File: config.mk
export PLATFORM = ihp-sg13g2
export DESIGN_NAME = spi_mem_master
export DESIGN_NICKNAME = d
export VERILOG_FILES = /design/src/rtl/spi_mem_master.sv
export SDC_FILE = /design/constraint.sdc
export NUM_CORES = 1
export LEC_CHECK = 0
export BUFFER_PORTS_ARGS = -buffer_cell sg13g2_buf_2
export CAP_MARGIN = 20
export CORE_AREA = 18 18 154 157
export DETAILED_ROUTE_END_ITERATION = 12
export DIE_AREA = 0 0 172 175
export PLACE_DENSITY = 0.47
export SETUP_SLACK_MARGIN = 0.4
export SYNTH_ARGS = -nofsm -noshare
export SYNTH_HDL_FRONTEND = slang
export SYNTH_SLANG_ARGS = --single-unit
export TNS_END_PERCENT = 1
File: constraint.sdc
create_clock -name clk -period 1.3 [get_ports clk]
set_input_delay 0.065 -clock clk [delete_from_list [all_inputs] [get_ports clk]]
set_output_delay 0.065 -clock clk [all_outputs]
set_load 0.01 [all_outputs]
File: src/rtl/spi_mem_master.sv
// SPI master running single-byte read/write frames to the SPI memory slave.
// Latency: 1 + CS_SETUP + 33*HALF_PERIOD clk cycles from accept to rsp_valid.
// Backpressure: req_ready is high only in IDLE; requests wait until then.
module spi_mem_master #(
  parameter int HALF_PERIOD = 16,
  parameter int CS_SETUP    = 16,
  parameter int CS_GAP      = 32
) (
  input  logic       clk,
  input  logic       reset,
  input  logic       req_valid,
  output logic       req_ready,
  input  logic       req_rw,
  input  logic [6:0] req_addr,
  input  logic [7:0] req_wdata,
  output logic       rsp_valid,
  output logic [7:0] rsp_rdata,
  output logic       busy,
  output logic       sclk_pin,
  output logic       cs_pin,
  output logic       mosi_pin,
  input  logic       miso_pin
);

  // One shared phase counter, wide enough for the largest interval it times.
  localparam int MAX_A   = (HALF_PERIOD > CS_SETUP) ? HALF_PERIOD : CS_SETUP;
  localparam int MAX_CNT = (MAX_A > CS_GAP) ? MAX_A : CS_GAP;
  localparam int CW      = $clog2(MAX_CNT + 1);

  localparam logic [CW-1:0] HP_LAST  = CW'(HALF_PERIOD - 1);
  localparam logic [CW-1:0] SU_LAST  = CW'(CS_SETUP - 1);
  // The response cycle opens GAP; CS_GAP further cycles follow before IDLE.
  localparam logic [CW-1:0] GAP_LAST = CW'(CS_GAP);

  typedef enum logic [2:0] {
    IDLE  = 3'd0,
    SETUP = 3'd1,
    SHIFT = 3'd2,
    HOLD  = 3'd3,
    GAP   = 3'd4
  } state_t;

  state_t        state_q, state_d;
  logic [CW-1:0] cnt_q, cnt_d;
  logic [4:0]    bit_q, bit_d;
  logic          sclk_q, sclk_d;
  logic          cs_q, cs_d;
  logic          mosi_q, mosi_d;
  // Frame bits 14..0; bit 15 goes straight onto mosi at accept.
  logic [14:0]   tx_q, tx_d;
  logic [7:0]    rx_q, rx_d;
  logic          rw_q, rw_d;
  logic          rsp_valid_q, rsp_valid_d;
  logic [7:0]    rsp_rdata_q, rsp_rdata_d;

  assign req_ready = (state_q == IDLE);
  assign busy      = (state_q != IDLE);
  assign sclk_pin  = sclk_q;
  assign cs_pin    = cs_q;
  assign mosi_pin  = mosi_q;
  assign rsp_valid = rsp_valid_q;
  assign rsp_rdata = rsp_rdata_q;

  // State register; reset aborts any frame and parks the pins idle at once.
  always_ff @(posedge clk or posedge reset) begin
    if (reset) begin
      state_q     <= IDLE;
      cnt_q       <= '0;
      bit_q       <= '0;
      sclk_q      <= 1'b0;
      cs_q        <= 1'b1;
      mosi_q      <= 1'b0;
      tx_q        <= '0;
      rx_q        <= '0;
      rw_q        <= 1'b0;
      rsp_valid_q <= 1'b0;
      rsp_rdata_q <= 8'h00;
    end else begin
      state_q     <= state_d;
      cnt_q       <= cnt_d;
      bit_q       <= bit_d;
      sclk_q      <= sclk_d;
      cs_q        <= cs_d;
      mosi_q      <= mosi_d;
      tx_q        <= tx_d;
      rx_q        <= rx_d;
      rw_q        <= rw_d;
      rsp_valid_q <= rsp_valid_d;
      rsp_rdata_q <= rsp_rdata_d;
    end
  end

  // Next-state and pin sequencing for one 16-bit frame.
  always_comb begin
    state_d     = state_q;
    cnt_d       = cnt_q;
    bit_d       = bit_q;
    sclk_d      = sclk_q;
    cs_d        = cs_q;
    mosi_d      = mosi_q;
    tx_d        = tx_q;
    rx_d        = rx_q;
    rw_d        = rw_q;
    rsp_valid_d = 1'b0;
    rsp_rdata_d = rsp_rdata_q;

    case (state_q)
      IDLE: begin
        cs_d   = 1'b1;
        sclk_d = 1'b0;
        if (req_valid) begin
          // Frame: addr[6:0], rw, then data (zero for reads).
          tx_d    = {req_addr[5:0], req_rw, (req_rw ? 8'h00 : req_wdata)};
          mosi_d  = req_addr[6];
          rw_d    = req_rw;
          cs_d    = 1'b0;
          cnt_d   = '0;
          state_d = SETUP;
        end
      end

      SETUP: begin
        if (cnt_q == SU_LAST) begin
          cnt_d   = '0;
          bit_d   = '0;
          state_d = SHIFT;
        end else begin
          cnt_d = cnt_q + CW'(1);
        end
      end

      SHIFT: begin
        if (cnt_q == HP_LAST) begin
          cnt_d = '0;
          if (!sclk_q) begin
            sclk_d = 1'b1;
          end else begin
            // End of the high phase: capture read data, then fall and
            // present the next bit while sclk is low.
            sclk_d = 1'b0;
            if (rw_q && (bit_q >= 5'd8)) begin
              rx_d = {rx_q[6:0], miso_pin};
            end
            mosi_d = tx_q[14];
            tx_d   = {tx_q[13:0], 1'b0};
            bit_d  = bit_q + 5'd1;
            if (bit_q == 5'd15) begin
              state_d = HOLD;
            end
          end
        end else begin
          cnt_d = cnt_q + CW'(1);
        end
      end

      HOLD: begin
        if (cnt_q == HP_LAST) begin
          cnt_d       = '0;
          cs_d        = 1'b1;
          rsp_valid_d = 1'b1;
          if (rw_q) begin
            rsp_rdata_d = rx_q;
          end
          state_d = GAP;
        end else begin
          cnt_d = cnt_q + CW'(1);
        end
      end

      GAP: begin
        if (cnt_q == GAP_LAST) begin
          cnt_d   = '0;
          state_d = IDLE;
        end else begin
          cnt_d = cnt_q + CW'(1);
        end
      end

      default: begin
        state_d = IDLE;
        cs_d    = 1'b1;
        sclk_d  = 1'b0;
        cnt_d   = '0;
      end
    endcase
  end

endmodule

==> results of run 1 <==
layout make-up:
| type | instances | area (sq um) | area share |
|---|---|---|---|
| Timing Repair Buffer | 73 | 675.0 | 0.1275 |
| Clock inverter | 6 | 32.66 | 0.006169 |
| Inverter | 11 | 59.88 | 0.01131 |
| Multi-Input combinational cell | 163 | 1934 | 0.3653 |
| Clock buffer | 9 | 130.6 | 0.02467 |
| Sequential cell | 50 | 2462 | 0.4650 |
flip-flops by register name, summed over array words and instances (netlist names):
name	flops
rsp_valid	1
rx_q	8
mosi_pin	1
cs_pin	1
bit_q	5
cnt_q	6
rw_q	1
tx_q	15
rsp_rdata	8
state_q	3
sclk_pin	1
power by group:
group | total (uW) | switching, uW | internal [uW]
logic | 57.0 | 31.5 | 25.5
registers | 2050 | 0 | 2050
clock network | 614 | 344 | 269
total | 2720 | 375 | 2340
per-layer routing:
metal	track usage	vias to the layer above	wire (um)
Metal4	0	0	50
Metal5	0	-	0
Metal3	0.06093	18	3549
Metal2	0.08808	792	4189
Metal1	-	1007	-
path summary, 6_finish.rpt:
| path | start | endpoint | slack, ps |
|---|---|---|---|
| setup / recovery | cnt_q[2] | bit_q[0] | 230 |
| hold / removal | req_wdata[0] | tx_q[0] | 60 |
| setup reg to reg | cnt_q[2] | bit_q[0] | 230 |
| hold reg to reg | mosi_pin | mosi_pin | 320 |
| max in group asynchronous | reset | state_q[0] | 720 |
| min in group asynchronous | reset | bit_q[0] | 190 |
metrics by stage:
stage               power, uW  hold slack, ps  area, sq um  instances
floorplan                2097           194.2         4532        235
global placement         2131           259.8         4995        287
detailed placement       2131           256.3         4995        287
CTS                      2745           10.71         5240        308
global route             2812           46.00         5294        312
finish                   2717           55.58         5294        312
kinds of logic (layout without fill, tap and decap cells):
| kind of cell | after synthesis | in the layout | synth area share |
|---|---|---|---|
| AOI/OAI and AO/OA | 30 | 30 | 0.06404 |
| buffers and inverters | 22 | 99 | 0.03523 |
| and+or+nand+nor | 87 | 87 | 0.1801 |
| muxes | 41 | 41 | 0.1641 |
| xor gates and xnor gates | 5 | 5 | 0.01601 |
| DFF | 50 | 50 | 0.5404 |
synth_stat cells:
cell,n,area [sq um]
dfrbpq_1,50,2449
buf_1,8,58.06
nor4_2,1,21.77
nand2_2,1,10.89
nor4_1,1,10.89
nor3_1,12,108.9
and4_1,2,29.03
xor2_1,2,29.03
a221oi_1,1,14.52
mux2_1,41,743.9
and2_1,8,72.58
xnor2_1,3,43.55
nand4_1,5,54.43
nor2_1,8,58.06
nand2_1,19,137.9
buf_8,1,23.59
or2_1,3,27.22
nand3b_1,2,25.40
a22oi_1,1,10.85
inv_1,11,59.88
a21oi_1,3,27.22
nand3_1,6,54.43
nor2_2,1,10.89
buf_2,2,18.14
or4_1,1,14.52
o21ai_1,22,199.6
a21o_1,3,38.10
nor2b_1,4,36.29
nand2b_1,8,72.58
or4_2,2,32.66
and3_1,3,38.10
repair_timing:
action                     in CTS  in global routing
setup buffers                   6                  3
hold buffers                    0                  1
resized for setup              11                  7
setup endpoints to repair      50                 50
pin swaps                       4                  5
hold endpoints to repair        0                  1
cells in the final DEF (no fill, tap or decap), drive strengths merged:
cell type,count
a22oi,1
a21oi,3
and3,3
nand3b,2
mux2,41
nor3,12
dfrbpq,50
nor2b,4
a21o,3
a221oi,1
nor4,2
buf,81
nor2,9
o21ai,22
or2,3
and2,8
nand2,20
nand4,5
or4,3
and4,2
nand3,6
xor2,2
dlygate4sd3,1
inv,17
nand2b,8
xnor2,3
worst reg2reg max path: stages (launching register included):
cell	delay, ps
dfrbpq_2	190
and4_2	220
buf_1	90
buf_1	90
and2_1	140
nand3_1	110
o21ai_1	100
==> flow_summary_export.csv, run 1 <==
group,metric,value,unit
die,tap_cells,0,
placed_design,gp_congestion,0.4495,
finish,nets,328,
run_status,status,"completed",
placed_design,dp_hpwl,5.766,mm
synth,yosys_warnings,1,
finish,n_antenna_cell,0,
clock_network,numClockSinks,50,
sta,period_share,0.8235,
critical_path,start_kind,"flip-flop",
critical_path,cp_num_buf_inv,2,
critical_path,crit_cells,6,
synth,synth_cells,235,
pwr,ir_drop,7940,uV
synth,synth.cell_area,4532,sq um
clock_network,numCtsBuffers,9,
die,initial_core_util,0.2461,
critical_path,worstPathMaxFanout,5,
route,drc,0,
synth,synth_nets,255,
clock_network,clk_pin_slew,50,ps
critical_path,crit_arrival,1170,ps
global_routing,grt_pass1_wl,12.50,mm
sta,period_minus_slack,1071,ps
route,drtIter0Drc,49,
die,dieArea,30100,sq um
placed_design,numPortBuffers,33,
critical_path,cp_cell_sequence,"and4_2, buf_1, buf_1, and2_1, nand3_1, o21ai_1",
critical_path,cp_top_family,"simple AND/OR/NAND/NOR gates",
clock_network,clockBufferDepth,2,
sta,worst_pin_slew,236.4,ps
finish,area_delta_synth_final,16.81,%
sta,drv_slew,0,
die,core-area,18420,sq um
global_routing,track_usage,0.03666,
sta,fin_tns_setup,0,ps
critical_path,cpMostUsedCell,"buf_1",
finish,drive_gt1_frac,0.2244,
sta,rsz0062_at_grt,"true",
sta,clock.fmax,934.1,MHz
clock_network,clk_latency,230,ps
route,detail_route.first_pass.iterations,4,
min_path,hold_path.class,"input pin to flip-flop",
route,vias,1817,
sta,relSlewSlack,0.9057,
die,die_y,175,um
synth,ys_seq_area_frac,0.5404,
critical_path,cp_slowest_stage_delay,220,ps
critical_path,required,1400,ps
sta,finalWorstSetupSlack,229.5,ps
clock_network,cts_tree,"done",
synth,synth_seq_cells,50,
die,num_rows,36,
placed_design,post-place-ws,3.181,ps
critical_path,slowest_stage,"and4_2",
critical_path,rr_worst_depth,6,
global_routing,grt_max_degree,9,
run,drv_cap,0,
die,io-pin-count,34,
pwr,p_per_area,513.2,nW/um^2
sta,drv_fanout,0,
critical_path,critPathKind,"flip-flop to flip-flop",
finish,num-fill-cells,1252,
clock_network,htree_levels,3,
global_routing,globalRouteOverflowTotal,0,
sta,skew,3.810,ps
global_routing,antenna_found_initial,0,
pwr,power_leakage,0.8416,uW
route,vias_per_cell,5.824,
clock_network,cts_root_buffer,"buf_4",
route,drtAntennaViolNets,0,
sta,finalSetupViolCount,0,
synth,ys_types,31,
route,routedWlPerCell,24.96,um
critical_path,worstSetupEndpointType,"flip-flop",
global_routing,grt_pass1_vias,1975,
synth,avgSynthCellArea,19.29,sq um
sta,hold_viol_final,0,
die,die_w,172,um
finish,fin_util,0.2874,
route,wl,7.789,mm
min_path,min_path_cells,4,
Power figures use the tool's default switching activity.
==> run 2, diff against run 1 <==
Clock period 1.3 ns to 0.85 ns, I/O delays scaled along.
==> run 2 against run 1 <==
The run now ends with negative setup slack unresolved. Worst setup slack got worse by 420 ps. Sequential power rose by 53%. Clock-buffer cell count is the same. Critical path depth shrank 1. Maximum frequency increased by 2.9%. Register-to-register slack worse by 420 ps. Critical path type unchanged. Largest power group unchanged. Utilization up 2.0 points. Hold slack worse by 9.9 ps. Clock skew down 0.76 ps. First-iteration DRC count grew 8.2%.
==> flow_summary_export.csv, run 2 (synthesis results as in run 1) <==
group,metric,value,unit
finish,mostFrequentLayoutCells,"dfrbpq_1, buf_2, buf_1, mux2_1, o21ai_1",
clock_network,clk_latency,230,ps
finish,top_register,"tx_q",
sta,rsz0062_at_grt,"true",
critical_path,worstSetupEndpointType,"flip-flop",
pwr,power.internal,3586,uW
pwr,power_leakage,0.8205,uW
pwr,p_seq_frac,0.755,
critical_path,start_kind,"flip-flop",
placed_design,gp_congestion,0.4511,
clock_network,cts_root_buffer,"buf_4",
global_routing,grt_pass1_vias,2066,
clock_network,cts_tree,"done",
critical_path,required,970,ps
run,drv_cap,0,
critical_path,critPathKind,"flip-flop to flip-flop",
pwr,p_per_area,732.6,nW/um^2
sta,period_minus_slack,1041,ps
critical_path,slowest_stage,"and4_2",
sta,worst_hold_slack,45.64,ps
route,vias,1898,
sta,worst_pin_slew,200.0,ps
pwr,switchingPower,556.5,uW
critical_path,cp_slowest_stage_delay,210,ps
die,die_y,175,um
route,drtIter0Drc,53,
global_routing,grt_pass1_wl,12.47,mm
sta,period_share,1.224,
sta,hold_viol_final,0,
finish,n_antenna_cell,0,
die,num_rows,36,
clock_network,clk_pin_slew,50,ps
route,vias_per_cell,5.615,
sta,finalSetupViolCount,51,
sta,drv_fanout,0,
pwr,combinationalPowerShare,0.023,
run_status,status,"finished with violations",
pwr,power,4143,uW
route,detail_route.first_pass.iterations,4,
pwr,ir_drop,8122,uV
critical_path,cp_top_family,"simple AND/OR/NAND/NOR gates",
die,initial_core_util,0.2461,
sta,skew,3.050,ps
die,dieArea,30100,sq um
sta,relSlewSlack,0.9202,
sta,drv_slew,0,
placed_design,dp_hpwl,6.173,mm
global_routing,antenna_found_initial,0,
finish,area_delta_synth_final,24.78,%
route,drc,0,
clock_network,htree_levels,3,
route,wl,7.795,mm
die,tap_cells,0,
clock_network,numClockSinks,50,
global_routing,grt_max_degree,9,
run_status,failed_checks,"negative setup slack",
critical_path,cp_num_buf_inv,1,
clock_network,numCtsBuffers,9,
die,io-pin-count,34,
critical_path,worstPathMaxFanout,7,
die,die_w,172,um
finish,largest_register_ffs,15,
route,drtAntennaViolNets,0,
sta,finalWorstSetupSlack,-190.7,ps
critical_path,cp_cell_sequence,"and4_2, and3_1, o21ai_1, buf_4, mux2_1",
die,core-area,18420,sq um
pwr,p_sw_frac,0.1343,
global_routing,globalRouteOverflowTotal,0,
pwr,p_clk_frac,0.222,
finish,layout_commonest_cell,"dfrbpq_1",
finish,nets,354,
critical_path,crit_arrival,1160,ps
min_path,hold_path.class,"input pin to flip-flop",
finish,drive_gt1_frac,0.2456,
sta,clock.fmax,960.9,MHz
route,routedWlPerCell,23.06,um
placed_design,numPortBuffers,33,
clock_network,clockBufferDepth,2,
global_routing,track_usage,0.03637,
==> run 2: worst reg2reg max path: stages (launching register included) <==
cell	delay, ps
dfrbpq_1	190
and4_2	210
and3_1	140
o21ai_1	110
buf_4	130
mux2_1	140
==> run 2: area by class of cell <==
| cell class | count | area (sq um) |
|---|---|---|
| inverters | 11 | 70.76 |
| fillers | 1255 | 12760 |
| flip-flops and latches | 50 | 2457 |
| clock buffers | 9 | 130.6 |
| clock inverters | 6 | 32.66 |
| multi-input cells | 163 | 1960 |
| repair buffers | 99 | 1005 |
==> run 2: final timing paths <==
check,startpoint,endpoint,slack (ps),depth (start not counted)
setup / recovery,cnt_q[3],tx_q[13],-190,5
hold / removal,req_wdata[0],tx_q[0],50,4
setup reg to reg,cnt_q[3],tx_q[13],-190,5
hold reg to reg,bit_q[4],bit_q[4],320,2
max in group asynchronous,reset,rsp_rdata[4],450,4
min in group asynchronous,reset,tx_q[11],120,2
==> run 2: stage by stage <==
step	instances	area, sq um	setup WS [ps]	util	setup TNS [ps]
3_3_place_gp	321	5284	-179.5	0.2868	-7439
5_1_grt	338	5655	-258.0	0.3070	-11100
4_1_cts	338	5516	-200.0	0.2994	-7973
6_report	338	5655	-190.7	0.3070	-7696
3_5_place_dp	321	5284	-204.6	0.2868	-8095
2_1_floorplan	235	4532	-431.7	-	-25090
==> run 2: power by group through the flow <==
stage / logic, uW / clock network [uW] / registers (uW)
after floorplan: 31.8 / 0 / 3170
after global placement: 93.1 / 0 / 3170
after detailed placement: 93.5 / 0 / 3170
after CTS: 96.6 / 972 / 3130
final: 93.3 / 920 / 3130
after global routing: 104 / 1070 / 3120
==> run 2: timing repair <==
action,CTS,global route
pin swaps,4,3
setup buffers,1,0
hold buffers,1,0
setup endpoints to repair,64,64
endpoints found under the hold margin,1,0
resized for setup,10,20
==> run 2: layer usage <==
metal | track usage | vias to the layer above | wire length, um | share of wire
Metal1 | - | 1059 | - | -
Metal4 | 0 | 0 | 33 | 0.0042
Metal5 | 0 | - | 0 | 0
Metal3 | 0.06140 | 12 | 3551 | 0.46
Metal2 | 0.08617 | 827 | 4211 | 0.54
==> run 3, diff against run 2 <==
Settings changed: SETUP_SLACK_MARGIN 0.4 to unset.
==> run 3 against run 2 <==
The flow still finishes with violations (negative setup slack). Final cell count stayed put. Wire length is 0.27% higher. Hold slack hardly changed. Register-to-register slack hardly changed. Clock skew hardly changed. Non-clock buffer count stayed put. Clock power hardly changed. Maximum frequency is 0.43% higher. Via count hardly changed. First-iteration DRC count is 11% higher. Critical path type unchanged. Largest cell class unchanged.
==> flow_summary_export.csv, run 3 (synthesis results as in run 1) <==
group,metric,value,unit
run_status,status,"finished with violations",
clock_network,cts_root_buffer,"buf_4",
route,drtIter0Drc,59,
global_routing,antenna_found_initial,0,
die,num_rows,36,
route,drtAntennaViolNets,0,
sta,worst_pin_slew,200.1,ps
sta,worst_hold_slack,45.41,ps
min_path,hold_path.class,"input pin to flip-flop",
critical_path,required,970,ps
critical_path,worstSetupEndpointType,"flip-flop",
critical_path,critPathLaunch,"cnt_q[3]",
pwr,p_per_area,741.6,nW/um^2
route,detail_route.first_pass.iterations,4,
finish,fin_area,5587,sq um
placed_design,dp_hpwl,6.173,mm
sta,clock.fmax,965.0,MHz
global_routing,grt_pass1_vias,2066,
sta,period_share,1.219,
clock_network,clk_latency,230,ps
run,drv_cap,0,
clock_network,numClockSinks,50,
route,wl_metal2,4.208,mm
pwr,p_sw_frac,0.1344,
sta,period_minus_slack,1036,ps
global_routing,grt_max_degree,9,
pwr,p_clk_frac,0.222,
min_path,min_path_cells,4,
pwr,power_leakage,0.8216,uW
die,initial_core_util,0.2461,
pwr,switchingPower,557.0,uW
route,vias_per_cell,5.612,
die,dieArea,30100,sq um
global_routing,track_usage,0.03637,
critical_path,rr_worst_depth,5,
finish,largest_register_ffs,15,
sta,finalWorstSetupSlack,-186.2,ps
critical_path,worstPathMaxFanout,7,
sta,relSlewSlack,0.9202,
finish,fin_util,0.3033,
critical_path,crit_arrival,1150,ps
finish,final_cell_count_no_fill,338,
sta,drv_fanout,0,
placed_design,gp_congestion,0.4511,
finish,mostFrequentLayoutCells,"dfrbpq_1, buf_2, buf_1, mux2_1, o21ai_1",
finish,drive_gt1_frac,0.2337,
min_path,hp-start,"req_wdata[0]",
route,wl,7.816,mm
die,io-pin-count,34,
finish,n_antenna_cell,0,
die,die_y,175,um
placed_design,dp_cells,321,
global_routing,globalRouteOverflowTotal,0,
clock_network,numCtsBuffers,9,
finish,area_delta_synth_final,23.26,%
placed_design,dpl_cell_area,5284,sq um
die,tap_cells,0,
sta,finalSetupViolCount,51,
pwr,power.internal,3585,uW
sta,hold_viol_final,0,
clock_network,htree_levels,3,
critical_path,critPathKind,"flip-flop to flip-flop",
pwr,combinationalPowerShare,0.023,
route,drc,0,
critical_path,start_kind,"flip-flop",
finish,top_register,"tx_q",
sta,drv_slew,0,
sta,rsz0062_at_grt,"true",
clock_network,clockBufferDepth,2,
die,die_w,172,um
global_routing,grt_pass1_wl,12.47,mm
die,core-area,18420,sq um
pwr,p_seq_frac,0.755,
finish,nets,354,
sta,skew,3.057,ps
route,vias,1897,
pwr,ir_drop,8122,uV
critical_path,worst_r2r_startpoint,"cnt_q[3]",
clock_network,cts_tree,"done",
route,wl_metal4,39,um
placed_design,numPortBuffers,33,
run_status,failed_checks,"negative setup slack",
route,wl_metal3,3.567,mm
finish,layout_commonest_cell,"dfrbpq_1",
route,routedWlPerCell,23.12,um
clock_network,clk_pin_slew,50,ps
[run 3: cell count changes in the layout (fill, tap and decap cells not counted)]
cell      previous run  this run
buf_2               42        46
buf_8               11         7
dfrbpq_1            46        49
dfrbpq_2             4         1
inv_1               15        16
inv_4                2         1
[run 3: worst paths after layout]
kind | slack [ps] | endpoint
max in group asynchronous | 450 | rsp_rdata[4]
min in group asynchronous | 120 | tx_q[11]
setup / recovery | -190 | tx_q[13]
hold / removal | 50 | tx_q[0]
hold reg to reg | 320 | rsp_rdata[7]
setup reg to reg | -190 | tx_q[13]
[run 3: metal layers]
metal	vias to the layer above	GRT usage	part of all wire
Metal5	-	0	0
Metal3	14	0.06140	0.46
Metal4	0	0	0.0050
Metal2	824	0.08617	0.54
Metal1	1059	-	-
[run 3: power by group through the flow]
stage                     Sequential (uW)  Clock (uW)  Combinational, uW
after floorplan                      3170           0               31.8
after global placement               3170           0               93.1
after detailed placement             3170           0               93.5
after CTS                            3130         972               96.6
after global routing                 3120        1070                104
final                                3130         920               93.4
[run 3: final cells by class]
cell class / instances / area, sq um
flip-flops and latches: 50 / 2451
fillers: 1264 / 12830
multi-input cells: 163 / 1960
repair buffers: 99 / 947.1
clock buffers: 9 / 130.6
clock inverters: 6 / 32.66
inverters: 11 / 65.32
[run 3: metrics by stage]
stage | total power, uW | setup WS, ps | TNS, ps
finish | 4143 | -186.2 | -7654
CTS | 4195 | -200.0 | -7975
global route | 4294 | -258.1 | -11110
global placement | 3265 | -179.5 | -7439
floorplan | 3207 | -431.7 | -25090
detailed placement | 3266 | -204.6 | -8095
[run 3: what timing repair did]
item / CTS / global route
hold buffers: 1 / 0
setup buffers: 1 / 0
endpoints found under the setup margin: 51 / 51
gates resized for setup: 8 / 12
pin swaps: 4 / 3
endpoints found under the hold margin: 1 / 0
[run 3: critical path: stages (launching register included)]
cell and delay [ps]:
dfrbpq_1 190, and4_2 210, and3_1 140, o21ai_1 110
buf_4 130, mux2_1 140
